===== src/rtl/switch_input_sequencer.sv =====
// switch_input_sequencer
// Conditions the Minisys enter switch (2-flop sync + debounce), latches the
// operand and case code on each qualified press, and serves them to the CPU
// through a registered two-word MMIO read port.
// Build option: define SW_SIGN_EXT_EN to sign-extend the operand on data reads.
module switch_input_sequencer #(
    parameter int DEBOUNCE_CYCLES = 20,
    parameter int DATA_W          = 16,
    parameter int CASE_W          = 3
) (
    input  logic              Minisys_Clock,
    input  logic              Minisys_Reset_n,
    input  logic [DATA_W-1:0] switch_data,
    input  logic [CASE_W-1:0] switch_case,
    input  logic              switch_enter,
    input  logic              cpu_rd,
    input  logic              cpu_rd_sel,
    output logic [31:0]       cpu_rdata,
    output logic              data_valid,
    output logic              wait_led,
    output logic [CASE_W-1:0] case_led
);

    localparam int CNT_W = (DEBOUNCE_CYCLES > 1) ? $clog2(DEBOUNCE_CYCLES) : 1;
    localparam logic [CNT_W-1:0] CNT_LAST = CNT_W'(DEBOUNCE_CYCLES - 1);

    localparam logic [1:0] S_WAIT_LOW = 2'd0;
    localparam logic [1:0] S_ARMED    = 2'd1;
    localparam logic [1:0] S_FULL     = 2'd2;
    localparam logic [1:0] S_RELEASE  = 2'd3;

    logic [1:0]        sync_q;
    logic [1:0]        prime_q;
    logic [CNT_W-1:0]  db_cnt_q, db_cnt_d;
    logic              enter_db_q, enter_db_d;
    logic              db_prev_q;
    logic [1:0]        state_q, state_d;
    logic              released_q, released_d;
    logic              overrun_q, overrun_d;
    logic [DATA_W-1:0] data_q, data_d;
    logic [CASE_W-1:0] case_q, case_d;
    logic [31:0]       rdata_q, rdata_d;

    logic              enter_sync;
    logic              db_rise;
    logic              db_fall;
    logic              consume;
    logic              stat_rd;
    logic [2:0]        case_stat;
    logic [31:0]       status_word;
    logic [31:0]       data_word;

    assign enter_sync = sync_q[1];
    assign db_rise    = enter_db_q & ~db_prev_q;
    assign db_fall    = ~enter_db_q & db_prev_q;
    assign consume    = cpu_rd & cpu_rd_sel;
    assign stat_rd    = cpu_rd & ~cpu_rd_sel;

    assign data_valid = (state_q == S_FULL);
    assign wait_led   = (state_q == S_ARMED);
    assign case_led   = case_q;
    assign cpu_rdata  = rdata_q;

    // Synchronise enter; prime_q marks when the synchroniser holds a real sample
    // so the post-reset low check is not fooled by the cleared flops.
    always_ff @(posedge Minisys_Clock or negedge Minisys_Reset_n) begin
        if (!Minisys_Reset_n) begin
            sync_q  <= '0;
            prime_q <= '0;
        end else begin
            sync_q  <= {sync_q[0], switch_enter};
            prime_q <= {prime_q[0], 1'b1};
        end
    end

    // Debounce: count consecutive cycles the synced level disagrees with enter_db.
    always_comb begin
        db_cnt_d   = '0;
        enter_db_d = enter_db_q;
        if (enter_sync != enter_db_q) begin
            if (db_cnt_q == CNT_LAST) begin
                enter_db_d = enter_sync;
            end else begin
                db_cnt_d = db_cnt_q + CNT_W'(1);
            end
        end
    end

    // Capture/consume state machine with release tracking and sticky overrun.
    always_comb begin
        state_d    = state_q;
        released_d = released_q;
        overrun_d  = overrun_q;
        data_d     = data_q;
        case_d     = case_q;
        if (stat_rd) begin
            overrun_d = 1'b0;
        end
        case (state_q)
            S_WAIT_LOW: begin
                if (prime_q[1] && !enter_sync && !enter_db_q) begin
                    state_d = S_ARMED;
                end
            end
            S_ARMED: begin
                if (db_rise) begin
                    data_d  = switch_data;
                    case_d  = switch_case;
                    state_d = S_FULL;
                end
            end
            S_FULL: begin
                if (db_rise && released_q) begin
                    overrun_d  = 1'b1;
                    released_d = 1'b0;
                end else if (db_fall) begin
                    released_d = 1'b1;
                end
                // The consume read wins over a coincident overrun: leave FULL anyway.
                if (consume) begin
                    state_d    = released_q ? S_ARMED : S_RELEASE;
                    released_d = 1'b0;
                end
            end
            S_RELEASE: begin
                if (!enter_db_q) begin
                    state_d = S_ARMED;
                end
            end
            default: state_d = S_WAIT_LOW;
        endcase
    end

    // Read mux: status word or operand, registered for 1-cycle latency.
    always_comb begin
        case_stat   = 3'(case_q);
        status_word = {24'd0, state_q, enter_db_q, case_stat, overrun_q, data_valid};
`ifdef SW_SIGN_EXT_EN
        data_word   = {{(32-DATA_W){data_q[DATA_W-1]}}, data_q};
`else
        data_word   = 32'(data_q);
`endif
        rdata_d     = rdata_q;
        if (cpu_rd) begin
            rdata_d = cpu_rd_sel ? data_word : status_word;
        end
    end

    // State and datapath registers.
    always_ff @(posedge Minisys_Clock or negedge Minisys_Reset_n) begin
        if (!Minisys_Reset_n) begin
            db_cnt_q   <= '0;
            enter_db_q <= 1'b0;
            db_prev_q  <= 1'b0;
            state_q    <= S_WAIT_LOW;
            released_q <= 1'b0;
            overrun_q  <= 1'b0;
            data_q     <= '0;
            case_q     <= '0;
            rdata_q    <= '0;
        end else begin
            db_cnt_q   <= db_cnt_d;
            enter_db_q <= enter_db_d;
            db_prev_q  <= enter_db_q;
            state_q    <= state_d;
            released_q <= released_d;
            overrun_q  <= overrun_d;
            data_q     <= data_d;
            case_q     <= case_d;
            rdata_q    <= rdata_d;
        end
    end

endmodule


===== config.mk =====
export PLATFORM = ihp-sg13g2
export DESIGN_NAME = switch_input_sequencer
export DESIGN_NICKNAME = d
export VERILOG_FILES = /design/src/rtl/switch_input_sequencer.sv
export SDC_FILE = /design/constraint.sdc
export NUM_CORES = 1
export LEC_CHECK = 0
export ABC_AREA = 1
export BUFFER_PORTS_ARGS = -buffer_cell sg13g2_buf_2
export CAP_MARGIN = 20
export CORE_UTILIZATION = 56
export DETAILED_ROUTE_END_ITERATION = 8
export PLACE_DENSITY = 0.93
export SETUP_SLACK_MARGIN = 0.1
export SLEW_MARGIN = 20
export SYNTH_ARGS = -nofsm -noshare
export SYNTH_HDL_FRONTEND = slang
export SYNTH_SLANG_ARGS = --single-unit
export TNS_END_PERCENT = 1

===== constraint.sdc =====
create_clock -name Minisys_Clock -period 1.3 [get_ports Minisys_Clock]
set_input_delay 0.065 -clock Minisys_Clock [delete_from_list [all_inputs] [get_ports Minisys_Clock]]
set_output_delay 0.065 -clock Minisys_Clock [all_outputs]
set_load 0.1 [all_outputs]

===== ihp-sg13g2_excerpts/config.mk =====
# Excerpt of ihp-sg13g2/config.mk
# A value set with ?= is a default, which the design's own settings replace.
export DONT_USE_CELLS += \
sg13g2_lgcp_1 \
sg13g2_sighold \
sg13g2_slgcp_1 \
sg13g2_dfrbp_2
export MIN_ROUTING_LAYER    ?= Metal2
export MAX_ROUTING_LAYER    ?= Metal5

===== ihp-sg13g2_excerpts/tech.lef =====
# Excerpt of ihp-sg13g2/lef/sg13g2_tech.lef
LAYER Metal1
  TYPE ROUTING ;
  DIRECTION HORIZONTAL ;
  PITCH 0.42 ;
  WIDTH 0.16 ;
END Metal1
LAYER Metal2
  TYPE ROUTING ;
  DIRECTION VERTICAL ;
  PITCH 0.48 ;
  WIDTH 0.20 ;
END Metal2
LAYER Metal3
  TYPE ROUTING ;
  DIRECTION HORIZONTAL ;
  PITCH 0.42 ;
  WIDTH 0.20 ;
END Metal3
LAYER Metal4
  TYPE ROUTING ;
  DIRECTION VERTICAL ;
  PITCH 0.48 ;
  WIDTH 0.20 ;
END Metal4
LAYER Metal5
  TYPE ROUTING ;
  DIRECTION HORIZONTAL ;
  PITCH 0.42 ;
  WIDTH 0.20 ;
END Metal5
# Excerpt of ihp-sg13g2/lef/sg13g2_stdcell.lef
SITE CoreSite
  CLASS CORE ;
  SIZE 0.48 BY 3.78 ;
END CoreSite

===== ihp-sg13g2_excerpts/setRC.tcl =====
# Excerpt of ihp-sg13g2/setRC.tcl
# kohm/um and pF/um, for estimates until the routed wires are extracted.
set_layer_rc -layer Metal2 -resistance 2.53519E-03 -capacitance 1.69121E-04
set_layer_rc -layer Metal3 -resistance 1.54329E-03 -capacitance 1.82832E-04
set_layer_rc -layer Metal4 -resistance 6.31424E-04 -capacitance 1.66454E-04
set_layer_rc -layer Metal5 -resistance 6.84051E-04 -capacitance 8.57431E-05
set_wire_rc -signal -resistance 2.07259E-03 -capacitance 1.73072E-04
set_wire_rc -clock -resistance 2.48603E-03 -capacitance 1.44812E-04

===== ihp-sg13g2_excerpts/cells.lib =====
/* An excerpt, not the whole library; the values are those that the flow read. It holds, for a
   selection of cell families, the type with the most total area after synthesis (run 1). It also
   covers part of the worst setup path after synthesis (run 1). Delay tables are given for some arcs
   of that path, cut to the rows and columns near its slews and loads. Where several tables fit an
   arc's edges, the slowest sets its delay; tables that set no delay on this path are left out.
   Everything else is left out. */
/* ihp-sg13g2/lib/sg13g2_stdcell_typ_1p20V_25C.lib */
library (sg13g2_stdcell_typ_1p20V_25C) {
  delay_model : table_lookup;
  capacitive_load_unit (1,pf);
  leakage_power_unit : "1pW";
  time_unit : "1ns";
  voltage_unit : "1V";
  nom_temperature : 25;
  nom_voltage : 1.2;
  operating_conditions (sg13g2_stdcell_typ_1p20V_25C) {
    process : 1;
    temperature : 25;
    voltage : 1.2;
  }
  lu_table_template (TIMING_DELAY_7x7ds1) {
    variable_1 : input_net_transition;
    variable_2 : total_output_net_capacitance;
  }
  cell (sg13g2_buf_1) {
    area : 7.2576;
    cell_leakage_power : 110.317;
    pin (X) {
      direction : "output";
      function : "A";
    }
    pin (A) {
      direction : "input";
      capacitance : 0.00226339;
      rise_capacitance : 0.00229273;
      fall_capacitance : 0.00223405;
    }
  }
  cell (sg13g2_buf_16) {
    area : 45.36;
    pin (X) {
      direction : "output";
      function : "A";
      timing () {
        related_pin : "A";
        timing_sense : positive_unate;
        timing_type : combinational;
        cell_fall (TIMING_DELAY_7x7ds1) {
          index_1 ("0.0186, 0.0966");
          index_2 ("0.001, 0.3744, 0.624");
          values ( \
            "0.0631229, 0.12956, 0.165312", \
            "0.100157, 0.167888, 0.203552" \
          );
        }
      }
    }
    pin (A) {
      direction : "input";
      capacitance : 0.0170499;
      rise_capacitance : 0.0173358;
      fall_capacitance : 0.016764;
    }
  }
  cell (sg13g2_buf_8) {
    area : 23.5872;
    pin (X) {
      direction : "output";
      function : "A";
      timing () {
        related_pin : "A";
        timing_sense : positive_unate;
        timing_type : combinational;
        cell_fall (TIMING_DELAY_7x7ds1) {
          index_1 ("0.0186, 0.0966");
          index_2 ("0.001, 0.1872");
          values ( \
            "0.0630408, 0.128584", \
            "0.100198, 0.166951" \
          );
        }
      }
    }
    pin (A) {
      direction : "input";
      capacitance : 0.00856578;
      rise_capacitance : 0.00870885;
      fall_capacitance : 0.00842272;
    }
  }
  cell (sg13g2_dfrbpq_1) {
    area : 48.9888;
    cell_leakage_power : 510.516;
    pin (Q) {
      direction : "output";
      function : "IQ";
      timing () {
        related_pin : "CLK";
        timing_sense : non_unate;
        timing_type : rising_edge;
        cell_fall (TIMING_DELAY_7x7ds1) {
          index_1 ("0.0186, 0.0966, 0.174");
          index_2 ("0.0234, 0.039");
          values ( \
            "0.209118, 0.243731", \
            "0.246853, 0.281603", \
            "0.272107, 0.306819" \
          );
        }
      }
    }
    pin (CLK) {
      direction : "input";
      capacitance : 0.00276968;
      rise_capacitance : 0.00296935;
      fall_capacitance : 0.00253673;
    }
    pin (D) {
      direction : "input";
      capacitance : 0.00141962;
      rise_capacitance : 0.00140953;
      fall_capacitance : 0.00142972;
    }
    pin (RESET_B) {
      direction : "input";
      capacitance : 0.00508666;
      rise_capacitance : 0.00509659;
      fall_capacitance : 0.00507838;
    }
    ff (IQ,IQN) {
      clear : "RESET_B'";
      clocked_on : "CLK";
      next_state : "D";
    }
  }
  cell (sg13g2_inv_2) {
    area : 7.2576;
    pin (Y) {
      direction : "output";
      function : "!(A)";
      timing () {
        related_pin : "A";
        timing_sense : negative_unate;
        timing_type : combinational;
        cell_rise (TIMING_DELAY_7x7ds1) {
          index_1 ("0.0186, 0.0966");
          index_2 ("0.0468, 0.078, 0.1296, 0.216");
          values ( \
            "0.0843021, 0.127549, 0.198992, 0.318416", \
            "0.126716, 0.171697, 0.243441, 0.362913" \
          );
        }
      }
    }
    pin (A) {
      direction : "input";
      capacitance : 0.00567488;
      rise_capacitance : 0.0057764;
      fall_capacitance : 0.00557335;
    }
  }
  cell (sg13g2_inv_4) {
    area : 10.8864;
    pin (Y) {
      direction : "output";
      function : "!(A)";
      timing () {
        related_pin : "A";
        timing_sense : negative_unate;
        timing_type : combinational;
        cell_rise (TIMING_DELAY_7x7ds1) {
          index_1 ("0.0966, 0.174");
          index_2 ("0.001, 0.0936");
          values ( \
            "0.031066, 0.126824", \
            "0.0379709, 0.16034" \
          );
        }
      }
    }
    pin (A) {
      direction : "input";
      capacitance : 0.0112211;
      rise_capacitance : 0.0114223;
      fall_capacitance : 0.0110198;
    }
  }
  cell (sg13g2_mux2_1) {
    area : 18.144;
    cell_leakage_power : 246.339;
    pin (X) {
      direction : "output";
      function : "(!S*A0)+(S*A1)";
      timing () {
        related_pin : "S";
        timing_sense : negative_unate;
        timing_type : combinational;
        when : "(A0 * !A1)";
        cell_rise (TIMING_DELAY_7x7ds1) {
          index_1 ("0.0186, 0.0966");
          index_2 ("0.001, 0.0234, 0.039");
          values ( \
            "0.115562, 0.184804, 0.228487", \
            "0.148863, 0.218209, 0.261906" \
          );
        }
      }
    }
    pin (A0) {
      direction : "input";
      capacitance : 0.00278055;
      rise_capacitance : 0.00282301;
      fall_capacitance : 0.00273808;
    }
    pin (A1) {
      direction : "input";
      capacitance : 0.00288461;
      rise_capacitance : 0.0029269;
      fall_capacitance : 0.00284232;
    }
    pin (S) {
      direction : "input";
      capacitance : 0.00505031;
      rise_capacitance : 0.00509659;
      fall_capacitance : 0.00500403;
    }
  }
  cell (sg13g2_nand2_1) {
    area : 7.2576;
    cell_leakage_power : 81.2456;
    pin (Y) {
      direction : "output";
      function : "!(A*B)";
    }
    pin (A) {
      direction : "input";
      capacitance : 0.00288593;
      rise_capacitance : 0.00292764;
      fall_capacitance : 0.00284422;
    }
    pin (B) {
      direction : "input";
      capacitance : 0.00297812;
      rise_capacitance : 0.00309603;
      fall_capacitance : 0.0028602;
    }
  }
  cell (sg13g2_nand2_2) {
    area : 10.8864;
    pin (Y) {
      direction : "output";
      function : "!(A*B)";
      timing () {
        related_pin : "A";
        timing_sense : negative_unate;
        timing_type : combinational;
        cell_fall (TIMING_DELAY_7x7ds1) {
          index_1 ("0.0186, 0.0966, 0.174, 0.3294, 0.6408");
          index_2 ("0.001, 0.0468");
          values ( \
            "0.027759, 0.128487", \
            "0.0486642, 0.169885", \
            "0.0604594, 0.205843", \
            "0.0763355, 0.262417", \
            "0.099341, 0.346731" \
          );
        }
      }
    }
    pin (A) {
      direction : "input";
      capacitance : 0.00559162;
      rise_capacitance : 0.00568422;
      fall_capacitance : 0.00549903;
    }
    pin (B) {
      direction : "input";
      capacitance : 0.00571313;
      rise_capacitance : 0.00595231;
      fall_capacitance : 0.00547395;
    }
  }
  cell (sg13g2_nor2_1) {
    area : 7.2576;
    cell_leakage_power : 82.9235;
    pin (Y) {
      direction : "output";
      function : "!(A+B)";
    }
    pin (A) {
      direction : "input";
      capacitance : 0.00304068;
      rise_capacitance : 0.00301218;
      fall_capacitance : 0.00306918;
    }
    pin (B) {
      direction : "input";
      capacitance : 0.00291906;
      rise_capacitance : 0.00299277;
      fall_capacitance : 0.00284534;
    }
  }
}

# Cells and area after synthesis (run 1), for the excerpt's cell types
[synth_cells_by_type]
columns = ["cell", "n", "total_area_um2"]
rows = [
  ["dfrbpq_1", 50, 2449.4],
  ["nand2_1", 38, 275.8],
  ["mux2_1", 11, 199.6],
  ["nor2_1", 19, 137.9],
  ["buf_1", 17, 123.4],
  ["buf_16", 1, 45.4],
  ["nand2_2", 3, 32.7],
  ["buf_8", 1, 23.6],
  ["inv_2", 3, 21.8],
  ["inv_4", 2, 21.8],
  ["types not in the excerpt (14)", 66, 560.6],
  ["all cells", 211, 3891.8],
]

# Worst setup path after synthesis (run 1), arc by arc
# Ideal clock, no wire load.
[synth_launch]
path_kind = "flip-flop to flip-flop"
launch_clock_arrival_ns = 0.0000
[synth_arcs]
columns = ["cell", "arc", "edges", "in_slew_ns", "output_load_pF", "cell_delay_ns", "t_out_ns"]
rows = [
  ["dfrbpq_1", "CLK->Q", "rise->fall", 0.0000, 0.0310, 0.2169, 0.2169],
  ["inv_4", "A->Y", "fall->rise", 0.1012, 0.0057, 0.0364, 0.2533],
  ["nand2_2", "A->Y", "rise->fall", 0.0284, 0.0147, 0.0612, 0.3145],
  ["inv_2", "A->Y", "fall->rise", 0.0614, 0.1057, 0.1902, 0.5047],
  ["nand2_2", "A->Y", "rise->fall", 0.2198, 0.0084, 0.0906, 0.5954],
  ["buf_8", "A->X", "fall->fall", 0.0689, 0.0553, 0.1064, 0.7017],
  ["buf_16", "A->X", "fall->fall", 0.0374, 0.0371, 0.0785, 0.7802],
  ["mux2_1", "S->X", "fall->rise", 0.0235, 0.0014, 0.1189, 0.8992],
]
[synth_capture]
arrival_time_ns = 0.8992
required_time_ns = 1.1822
path_slack_ns = 0.2830

==> results of run 1 <==
## worst paths after layout
path	startpoint	end	slack (ps)	depth (start not counted)
setup / recovery	state_q[1]	data_valid	230	3
hold / removal	switch_data[11]	data_q[11]	30	3
setup reg to reg	state_q[1]	data_q[11]	250	8
hold reg to reg	prime_q[0]	prime_q[1]	200	0
max in group asynchronous	Minisys_Reset_n	cpu_rdata[10]	800	3
min in group asynchronous	Minisys_Reset_n	cpu_rdata[6]	50	1
## cell type report
class	count	area (um^2)
Fill cell	287	1918
Clock buffer	9	130.6
Multi-Input combinational cell	117	1085
Sequential cell	50	2449
Clock inverter	6	32.66
Tie cell	17	123.4
Inverter	22	136.1
Timing Repair Buffer	71	716.7
## routing by layer
layer   vias up  track usage
Metal5        -            0
Metal2      673       0.1792
Metal4        0     0.003049
Metal1      840            -
Metal3       25       0.1042
## power groups by stage
stage	combinational, W	clock (W)	sequential, W
floorplan	0.000402	0	0.00249
global placement	0.000750	0	0.00229
detailed placement	0.000771	0	0.00230
CTS	0.000781	0.000613	0.00227
global route	0.000838	0.000675	0.00228
finish	0.000798	0.000598	0.00227
## cell usage after synthesis
library cell	count
nand3_1	9
a22oi_1	2
inv_2	3
mux2_1	11
buf_1	17
nand2_1	38
buf_8	1
o21ai_1	12
nand2_2	3
and2_1	1
tielo	1
nor3_1	5
buf_16	1
inv_1	17
xor2_1	1
nand4_1	2
inv_4	2
tiehi	1
nor2_2	2
dfrbpq_1	50
a21oi_1	11
buf_4	1
nor2_1	19
xnor2_1	1
## stage by stage
step	hold slack, ps	worst slack [ps]
after floorplan	97.23	283.0
after global placement	156.5	331.5
after detailed placement	156.4	269.8
after CTS	0.4591	209.0
after global routing	4.475	148.8
final	27.82	230.5
## sequential cells by signal, summed over array words and instances, names as in the netlist
register	count
db_cnt_q	5
sync_q	2
overrun_q	1
data_q	16
enter_db_q	1
prime_q	2
cpu_rdata	16
db_prev_q	1
case_led	3
released_q	1
state_q	2
## cells by family after synthesis
kind of cell | Yosys count
AOI/OAI and AO/OA | 25
xor gates and xnor gates | 2
buffers and inverters | 42
DFF | 50
muxes | 11
other | 2
and+or+nand+nor | 79
## cell usage in the layout, fill, tap and decap left out, types with 11 or more instances in the layout
cell	count
dfrbpq_1	50
buf_2	47
nand2_1	38
inv_1	23
nor2_1	19
tielo	16
o21ai_1	12
buf_1	12
a21oi_1	11
mux2_1	11
dlygate4sd3_1	11
## worst max-delay path: cells and delay by family, from the launching register on
| kind | cells | cell delay (ps) |
|---|---|---|
| DFF | 1 | 280 |
| buffers and inverters | 2 | 280 |
| and+or+nand+nor | 1 | 220 |
==> results.yml, run 1 <==
run_status:
  status: "completed"
setup_path:
  startpoint_type: "flop"
  critPathKind: "reg2out"
  crit_fanout: 7
  crit_path_end_kind: "output pin"
  cp.required_ps: 1240
  crit_chain: "nand2_1 > inv_1 > buf_2"
  slowest_delay_ps: 280
  cpMaxStageDelayCell: "dfrbpq_1"
  crit_arrival_ps: 1000
routing:
  wirelength_mm: 6.872
  vias_per_cell: 5.267
  ant_nets: 0
  drt-metal2-wl_mm: 3.700
  wl_per_cell_um: 23.53
  route.metal3.wl_mm: 2.990
  wl_metal4_um: 180
  vias: 1538
  remaining_drc_errors: 0
  maxUsedRoutingLayer: "Metal4"
  drtPass1Iterations: 4
  drt_iter0_drc: 100
layout:
  drive_above_1_share: 0.2295
  finalNetCount: 312
  fin_util: 0.7091
  antenna_cells: 0
  final_cells: 292
  area_growth_pct: 20.09
  fin_area_mm2: 0.004674
floorplan:
  die_area_mm2: 0.01401
  start_util: 0.5904
  num_io_pins: 61
  std_cell_rows: 21
  die_y_um: 118.4
  die_x_um: 118.4
  nWellTaps: 0
  core_mm2: 0.006592
global_routing:
  grt_pass1_vias: 1564
  grt_first_pass_wirelength_mm: 10.39
  grt_max_degree: 9
  antenna_found_initial: 0
  track_usage: 0.06920
  grt.overflow.total: 0
sta:
  drv_slew: 0
  post-route-min-period_ps: 1069
  drv_fanout: 0
  hold_viol_final: 0
  fin_setup_tns_ps: 0
  slew-limit-headroom: 0.8648
  finalSetupViolations: 0
  clock_skew_ps: 3.971
  tightest_slew_ps: 338.9
  post-route-period-util: 0.8227
  max_freq_ghz: 0.9350
  rsz0062_at_grt: "false"
yosys:
  syn_area_mm2: 0.003892
  ys_types: 24
  ys_seq_elements: 50
  synth_comb_area_leader: "simple AND/OR/NAND/NOR gates"
  syn_avg_cell_area_um2: 18.44
  yosys.area.top_type_share: 0.6294
  synth_mux_area_frac: 0.05128
  yosys.area_share.simple: 0.1608
  yosys_warnings: 1
  synth_area_leaders: "dfrbpq_1 (63%), nand2_1 (7.1%), mux2_1 (5.1%), nor2_1 (3.5%), buf_1 (3.2%)"
  synth_cells: 211
  synth_compound_area_frac: 0.05919
  yosysSeqAreaShare: 0.6294
  synthXorXnorAreaFrac: 0.007459
  synth_area_leader_cell: "dfrbpq_1"
hold_path:
  hp-class: "in2reg"
cts:
  cts_buffer_depth: 2
  cts_resized: 0
  postCtsSetupRepairBufs: 0
  clk_latency_ps: 230
  cts_hold_buf: 3
  clockRootBuffer: "buf_4"
  cts_sinks: 50
  cts_made_buffers: 9
  cts_tree: "done"
  htree_num_levels: 3
  clk_pin_slew_worst_paths_ps: 50
place:
  portBuffers: 44
  dpl_cell_area_mm2: 0.004331
  place_congestion: 0.5136
  dp.cells: 266
  dp_hpwl_mm: 5.347
flow_run:
  maxCapViolCount: 0
power:
  total_power_w: 0.003664
  combPwrFrac: 0.218
  peakVddDrop_v: 0.006822
  p_leak_nw: 152.6
  p_per_area_mw_per_mm2: 783.8
  pwr-share-seq: 0.619
  p_switching_w: 0.001004
  p_clk_frac: 0.163
  power_switching_share: 0.2740
  p_int_w: 0.002659
No activity file was read; power rests on OpenSTA's default activity.
==> inputs of run 2 (changes only) <==
--- a/config.mk
+++ b/config.mk
@@ -8,9 +8,9 @@
 export ABC_AREA = 1
 export BUFFER_PORTS_ARGS = -buffer_cell sg13g2_buf_2
 export CAP_MARGIN = 20
-export CORE_UTILIZATION = 56
+export CORE_UTILIZATION = 47
 export DETAILED_ROUTE_END_ITERATION = 8
-export PLACE_DENSITY = 0.93
+export PLACE_DENSITY = 0.84
 export SETUP_SLACK_MARGIN = 0.1
 export SLEW_MARGIN = 20
 export SYNTH_ARGS = -nofsm -noshare
==> constraint.sdc (replaced) <==
create_clock -name Minisys_Clock -period 0.9 [get_ports Minisys_Clock]
set_input_delay 0.045 -clock Minisys_Clock [delete_from_list [all_inputs] [get_ports Minisys_Clock]]
set_output_delay 0.045 -clock Minisys_Clock [all_outputs]
set_load 0.1 [all_outputs]
==> run 2 against run 1 <==
Global-route usage shrank 0.43 points. Die area grew 13%. Combinational power grew 75%. Worst setup slack lost 220 ps. Cell count grew 8.2%. Sequential cell count is the same. Hold slack lost 9.5 ps. Via count grew 8.1%. Design area grew 9.3%. Critical path type is now reg2reg.
==> results.yml, run 2 (synthesis results as in run 1) <==
setup_path:
  startpoint_type: "flop"
  crit_path_end_kind: "flop"
  cp.required_ps: 1020
  critPathKind: "reg2reg"
  crit_fanout: 6
  crit_arrival_ps: 1010
routing:
  vias_per_cell: 5.259
  drtPass1Iterations: 4
  remaining_drc_errors: 0
  wirelength_mm: 7.444
  ant_nets: 0
  wl_per_cell_um: 23.56
  drt_iter0_drc: 108
  vias: 1662
cts:
  cts_tree: "done"
  cts_sinks: 50
  cts_buffer_depth: 2
  clockRootBuffer: "buf_4"
  clk_latency_ps: 240
  htree_num_levels: 3
  clk_pin_slew_worst_paths_ps: 50
  cts_made_buffers: 9
global_routing:
  grt_util_metal4: 0
  grt_max_degree: 9
  busiest_layer: "Metal2"
  track_usage: 0.06490
  grt.overflow.total: 0
  grt_pass1_vias: 1796
  grtUsagemetal3: 0.1060
  antenna_found_initial: 0
  grt_first_pass_wirelength_mm: 11.26
  use_metal2: 0.1598
layout:
  drive_above_1_share: 0.3101
  finalNetCount: 336
  fin_area_mm2: 0.005108
  layout_common_cells: "buf_2 (50), dfrbpq_1 (45), nand2_1 (36), inv_1 (19), buf_1 (19)"
  antenna_cells: 0
  area_growth_pct: 31.24
  final_common_cell: "buf_2"
sta:
  hold_viol_final: 0
  post-route-period-util: 0.9934
  fin_setup_tns_ps: 0
  post-route-min-period_ps: 894.1
  drv_fanout: 0
  max_freq_ghz: 1.118
  clock_skew_ps: 7.889
  tightest_slew_ps: 235.9
  drv_slew: 0
  rsz0062_at_grt: "true"
  slew-limit-headroom: 0.9059
  hold_ws_ps: 18.34
  finalSetupViolations: 0
hold_path:
  hp-class: "in2reg"
flow_run:
  maxCapViolCount: 0
place:
  place_congestion: 0.5115
  dpl_cell_area_mm2: 0.004425
  portBuffers: 44
  dp_hpwl_mm: 5.304
run_status:
  status: "completed"
floorplan:
  die_y_um: 126.0
  core_mm2: 0.007887
  nWellTaps: 0
  num_io_pins: 61
  die_area_mm2: 0.01587
  start_util: 0.4934
  std_cell_rows: 23
  die_x_um: 126.0
power:
  p_per_area_mw_per_mm2: 1086
  p_leak_nw: 213.8
  peakVddDrop_v: 0.01278
-- run 2: worst paths after layout --
| check | from | end | slack (ps) | cells past startpoint |
|---|---|---|---|---|
| worst max register to register | state_q[1] | data_q[7] | 6 | 7 |
| worst min register to register | prime_q[0] | prime_q[1] | 200 | 0 |
| worst min-delay path | switch_data[3] | data_q[3] | 20 | 2 |
| worst max-delay path | state_q[1] | data_q[7] | 6 | 7 |
| min in group asynchronous | Minisys_Reset_n | cpu_rdata[5] | 60 | 1 |
| max in group asynchronous | Minisys_Reset_n | cpu_rdata[9] | 530 | 2 |
-- run 2: critical path, stage by stage (launching register included) --
cell      delay (ps)
dfrbpq_2         210
inv_4             30
nand2_2           90
inv_8             40
nand2_2           90
buf_8            110
buf_8             70
mux2_1           130
-- run 2: timing repair --
item / in CTS / in global routing
gates resized for setup: 10 / 25
pin swaps: 2 / 3
endpoints found under the hold margin: 14 / 3
hold buffers: 14 / 3
setup buffers: 11 / 0
setup endpoints to repair: 25 / 28
-- run 2: final cells by class --
cell class,instances,area [um^2]
multi-input combinational,117,1132
clock inverter,6,32.66
inverter,22,154.2
sequential,50,2459
tie,17,123.4
clock buffer,9,130.6
fill,368,2780
timing repair buffer,95,1076
-- run 2: metrics by stage --
stage               power [W]  cells  utilization  worst slack (ps)
finish               0.005549    316       0.6476             5.939
global route         0.005741    316       0.6476            -22.20
CTS                  0.005488    313       0.6278             22.97
detailed placement   0.004478    273       0.5611             11.29
global placement     0.004451    273       0.5611             68.31
floorplan            0.004203    226            -             13.44
-- run 2: routing by layer --
layer,routed length (um),vias to the layer above
Metal4,89,2
Metal2,4000,743
Metal5,12,-
Metal1,-,889
Metal3,3341,28
-- run 2: power by group --
part	internal (W)	total, W	switching (W)
clock	0.000389	0.000874	0.000485
sequential	0.00320	0.00328	0.0000832
combinational	0.000436	0.00140	0.000961
total	0.00402	0.00555	0.00153
==> inputs of run 3 (changes only) <==
--- a/config.mk
+++ b/config.mk
@@ -8,9 +8,9 @@
 export ABC_AREA = 1
 export BUFFER_PORTS_ARGS = -buffer_cell sg13g2_buf_2
 export CAP_MARGIN = 20
-export CORE_UTILIZATION = 47
+export CORE_UTILIZATION = 30
 export DETAILED_ROUTE_END_ITERATION = 8
-export PLACE_DENSITY = 0.84
+export PLACE_DENSITY = 0.6
 export SETUP_SLACK_MARGIN = 0.1
 export SLEW_MARGIN = 20
 export SYNTH_ARGS = -nofsm -noshare
==> run 3 against run 2 <==
Sequential cell count unchanged. Clock skew increased by 1.4 ps. Via count decreased by 3.9%. Design area increased by 1.1%. Cell count decreased by 0.63%. Maximum frequency increased by 1.9%. Power increased by 1.4%.
==> results.yml, run 3 (synthesis results as in run 1) <==
layout:
  layout_common_cells: "buf_2 (49), dfrbpq_1 (47), nand2_1 (35), inv_1 (22), dlygate4sd3_1 (20)"
  antenna_cells: 0
  drive_above_1_share: 0.3025
  nFillCells: 765
  final_common_cell: "buf_2"
  fin_area_mm2: 0.005162
  multi_input_comb_area_mm2: 0.001134
  finalNetCount: 333
  regArea_mm2: 0.002455
  fin_util: 0.4157
  area_growth_pct: 32.63
cts:
  clk_pin_slew_worst_paths_ps: 50
  cts_buffer_depth: 2
  clockRootBuffer: "buf_4"
  htree_num_levels: 3
  cts_sinks: 50
  cts_tree: "done"
  clk_latency_ps: 240
  cts_made_buffers: 9
global_routing:
  busiest_layer: "Metal2"
  grt_util_metal4: 0
  track_usage: 0.04616
  use_metal2: 0.1105
  grt_max_degree: 9
  antenna_found_initial: 0
  grt_pass1_vias: 1719
  grt_first_pass_wirelength_mm: 11.10
  grtUsagemetal3: 0.07760
  grt.overflow.total: 0
place:
  dp_hpwl_mm: 5.527
  place_congestion: 0.5097
  dpl_cell_area_mm2: 0.004420
  portBuffers: 44
setup_path:
  crit_path_end_kind: "flop"
  crit_arrival_ps: 1000
  crit_fanout: 3
  path_buf_inv: 2
  critPathKind: "reg2reg"
  startpoint_type: "flop"
  rr_startpoint: "state_q[1]"
  rr_worst_depth: 8
  slowest_delay_ps: 220
  crit_chain: "inv_4 > nand2_2 > buf_2 > nor2_2 > nor2_2 > nand2_1 > nand2_2 > nand2_1"
  crit_family: "simple AND/OR/NAND/NOR gates"
  cpMaxStageDelayCell: "dfrbpq_2"
  cp.required_ps: 1020
  r2r-end: "state_q[0]"
  rrSetupSlack_ps: 20
sta:
  max_freq_ghz: 1.140
  rsz0062_at_grt: "true"
  drv_slew: 0
  hold_viol_final: 0
  drv_fanout: 0
  slew-limit-headroom: 0.9008
  finalSetupViolations: 0
  tightest_slew_ps: 248.6
  post-route-period-util: 0.9746
  clock_skew_ps: 9.295
  post-route-min-period_ps: 877.1
floorplan:
  num_io_pins: 61
  die_y_um: 148.9
  die_area_mm2: 0.02217
  std_cell_rows: 29
  core_mm2: 0.01242
  nWellTaps: 0
  die_x_um: 148.9
  start_util: 0.3134
routing:
  wl_per_cell_um: 23.93
  vias: 1598
  drt-metal2-wl_mm: 4.026
  ant_nets: 0
  remaining_drc_errors: 0
  wl_metal4_um: 48
  route.metal3.wl_mm: 3.440
  wirelength_mm: 7.514
  drt_iter0_drc: 64
  drtPass1Iterations: 4
  vias_per_cell: 5.089
power:
  p_leak_nw: 486.9
  peakVddDrop_v: 0.007934
  p_per_area_mw_per_mm2: 1090
hold_path:
  hp-class: "in2async"
run_status:
  status: "completed"
flow_run:
  maxCapViolCount: 0
-- run 3: changes by cell type in the layout (fill, tap and decap cells not counted), sizes merged --
cell / previous run / this run
buf: 87 / 82
dlygate4sd3: 17 / 20
-- run 3: metal layers --
layer / share of wire / up-vias
Metal1: - / 889
Metal3: 0.46 / 14
Metal4: 0.0064 / 0
Metal2: 0.54 / 695
Metal5: 0 / -
-- run 3: worst max-delay path by stage --
stage	from	to	slack (ps)	cells after the start
2_1_floorplan	state_q[1]	data_q[4]	10	7
3_3_place_gp	state_q[1]	state_q[1]	50	7
3_5_place_dp	state_q[1]	state_q[0]	30	7
4_1_cts	state_q[1]	data_valid	60	4
5_1_grt	state_q[1]	state_q[0]	-20	8
6_report	state_q[1]	state_q[0]	20	8
-- run 3: what timing repair did --
action | 4_1_cts | 5_1_grt
endpoints found under the setup margin | 18 | 31
resized for setup | 27 | 8
hold buffers | 20 | 0
hold endpoints to repair | 20 | 0
setup buffers | 3 | 2
pin swaps | 2 | 3
-- run 3: power breakdown --
| group | total, W | switching [W] | internal [W] |
|---|---|---|---|
| clock network | 0.000894 | 0.000492 | 0.000401 |
| registers | 0.00327 | 0.0000787 | 0.00319 |
| logic | 0.00146 | 0.000991 | 0.000471 |
-- run 3: area by class of cell --
cell class / count / share of cell area
sequential: 50 / 0.4756
multi-input combinational: 117 / 0.2197
timing repair buffer: 92 / 0.2183
inverter: 22 / 0.02953
clock buffer: 10 / 0.02671
tie: 17 / 0.02390
clock inverter: 6 / 0.006327
-- run 3: worst register-to-register path, stage by stage (launching register included) --
cell      delay (ps)
dfrbpq_2         220
inv_4             30
nand2_2           60
buf_2            110
nor2_2            40
nor2_2            90
nand2_1          110
nand2_2           50
nand2_1           50
-- run 3: metrics by stage --
stage               power, W  hold slack (ps)  setup slack (ps)  TNS, ps  std cells
CTS                 0.005571            48.87             59.52        0        312
detailed placement  0.004484            137.2             28.35        0        273
floorplan           0.004203            77.23             13.44        0        226
global route        0.005834            37.96            -16.32   -27.76        314
global placement    0.004480            137.2             49.13        0        273
finish              0.005628            53.92             22.89        0        314
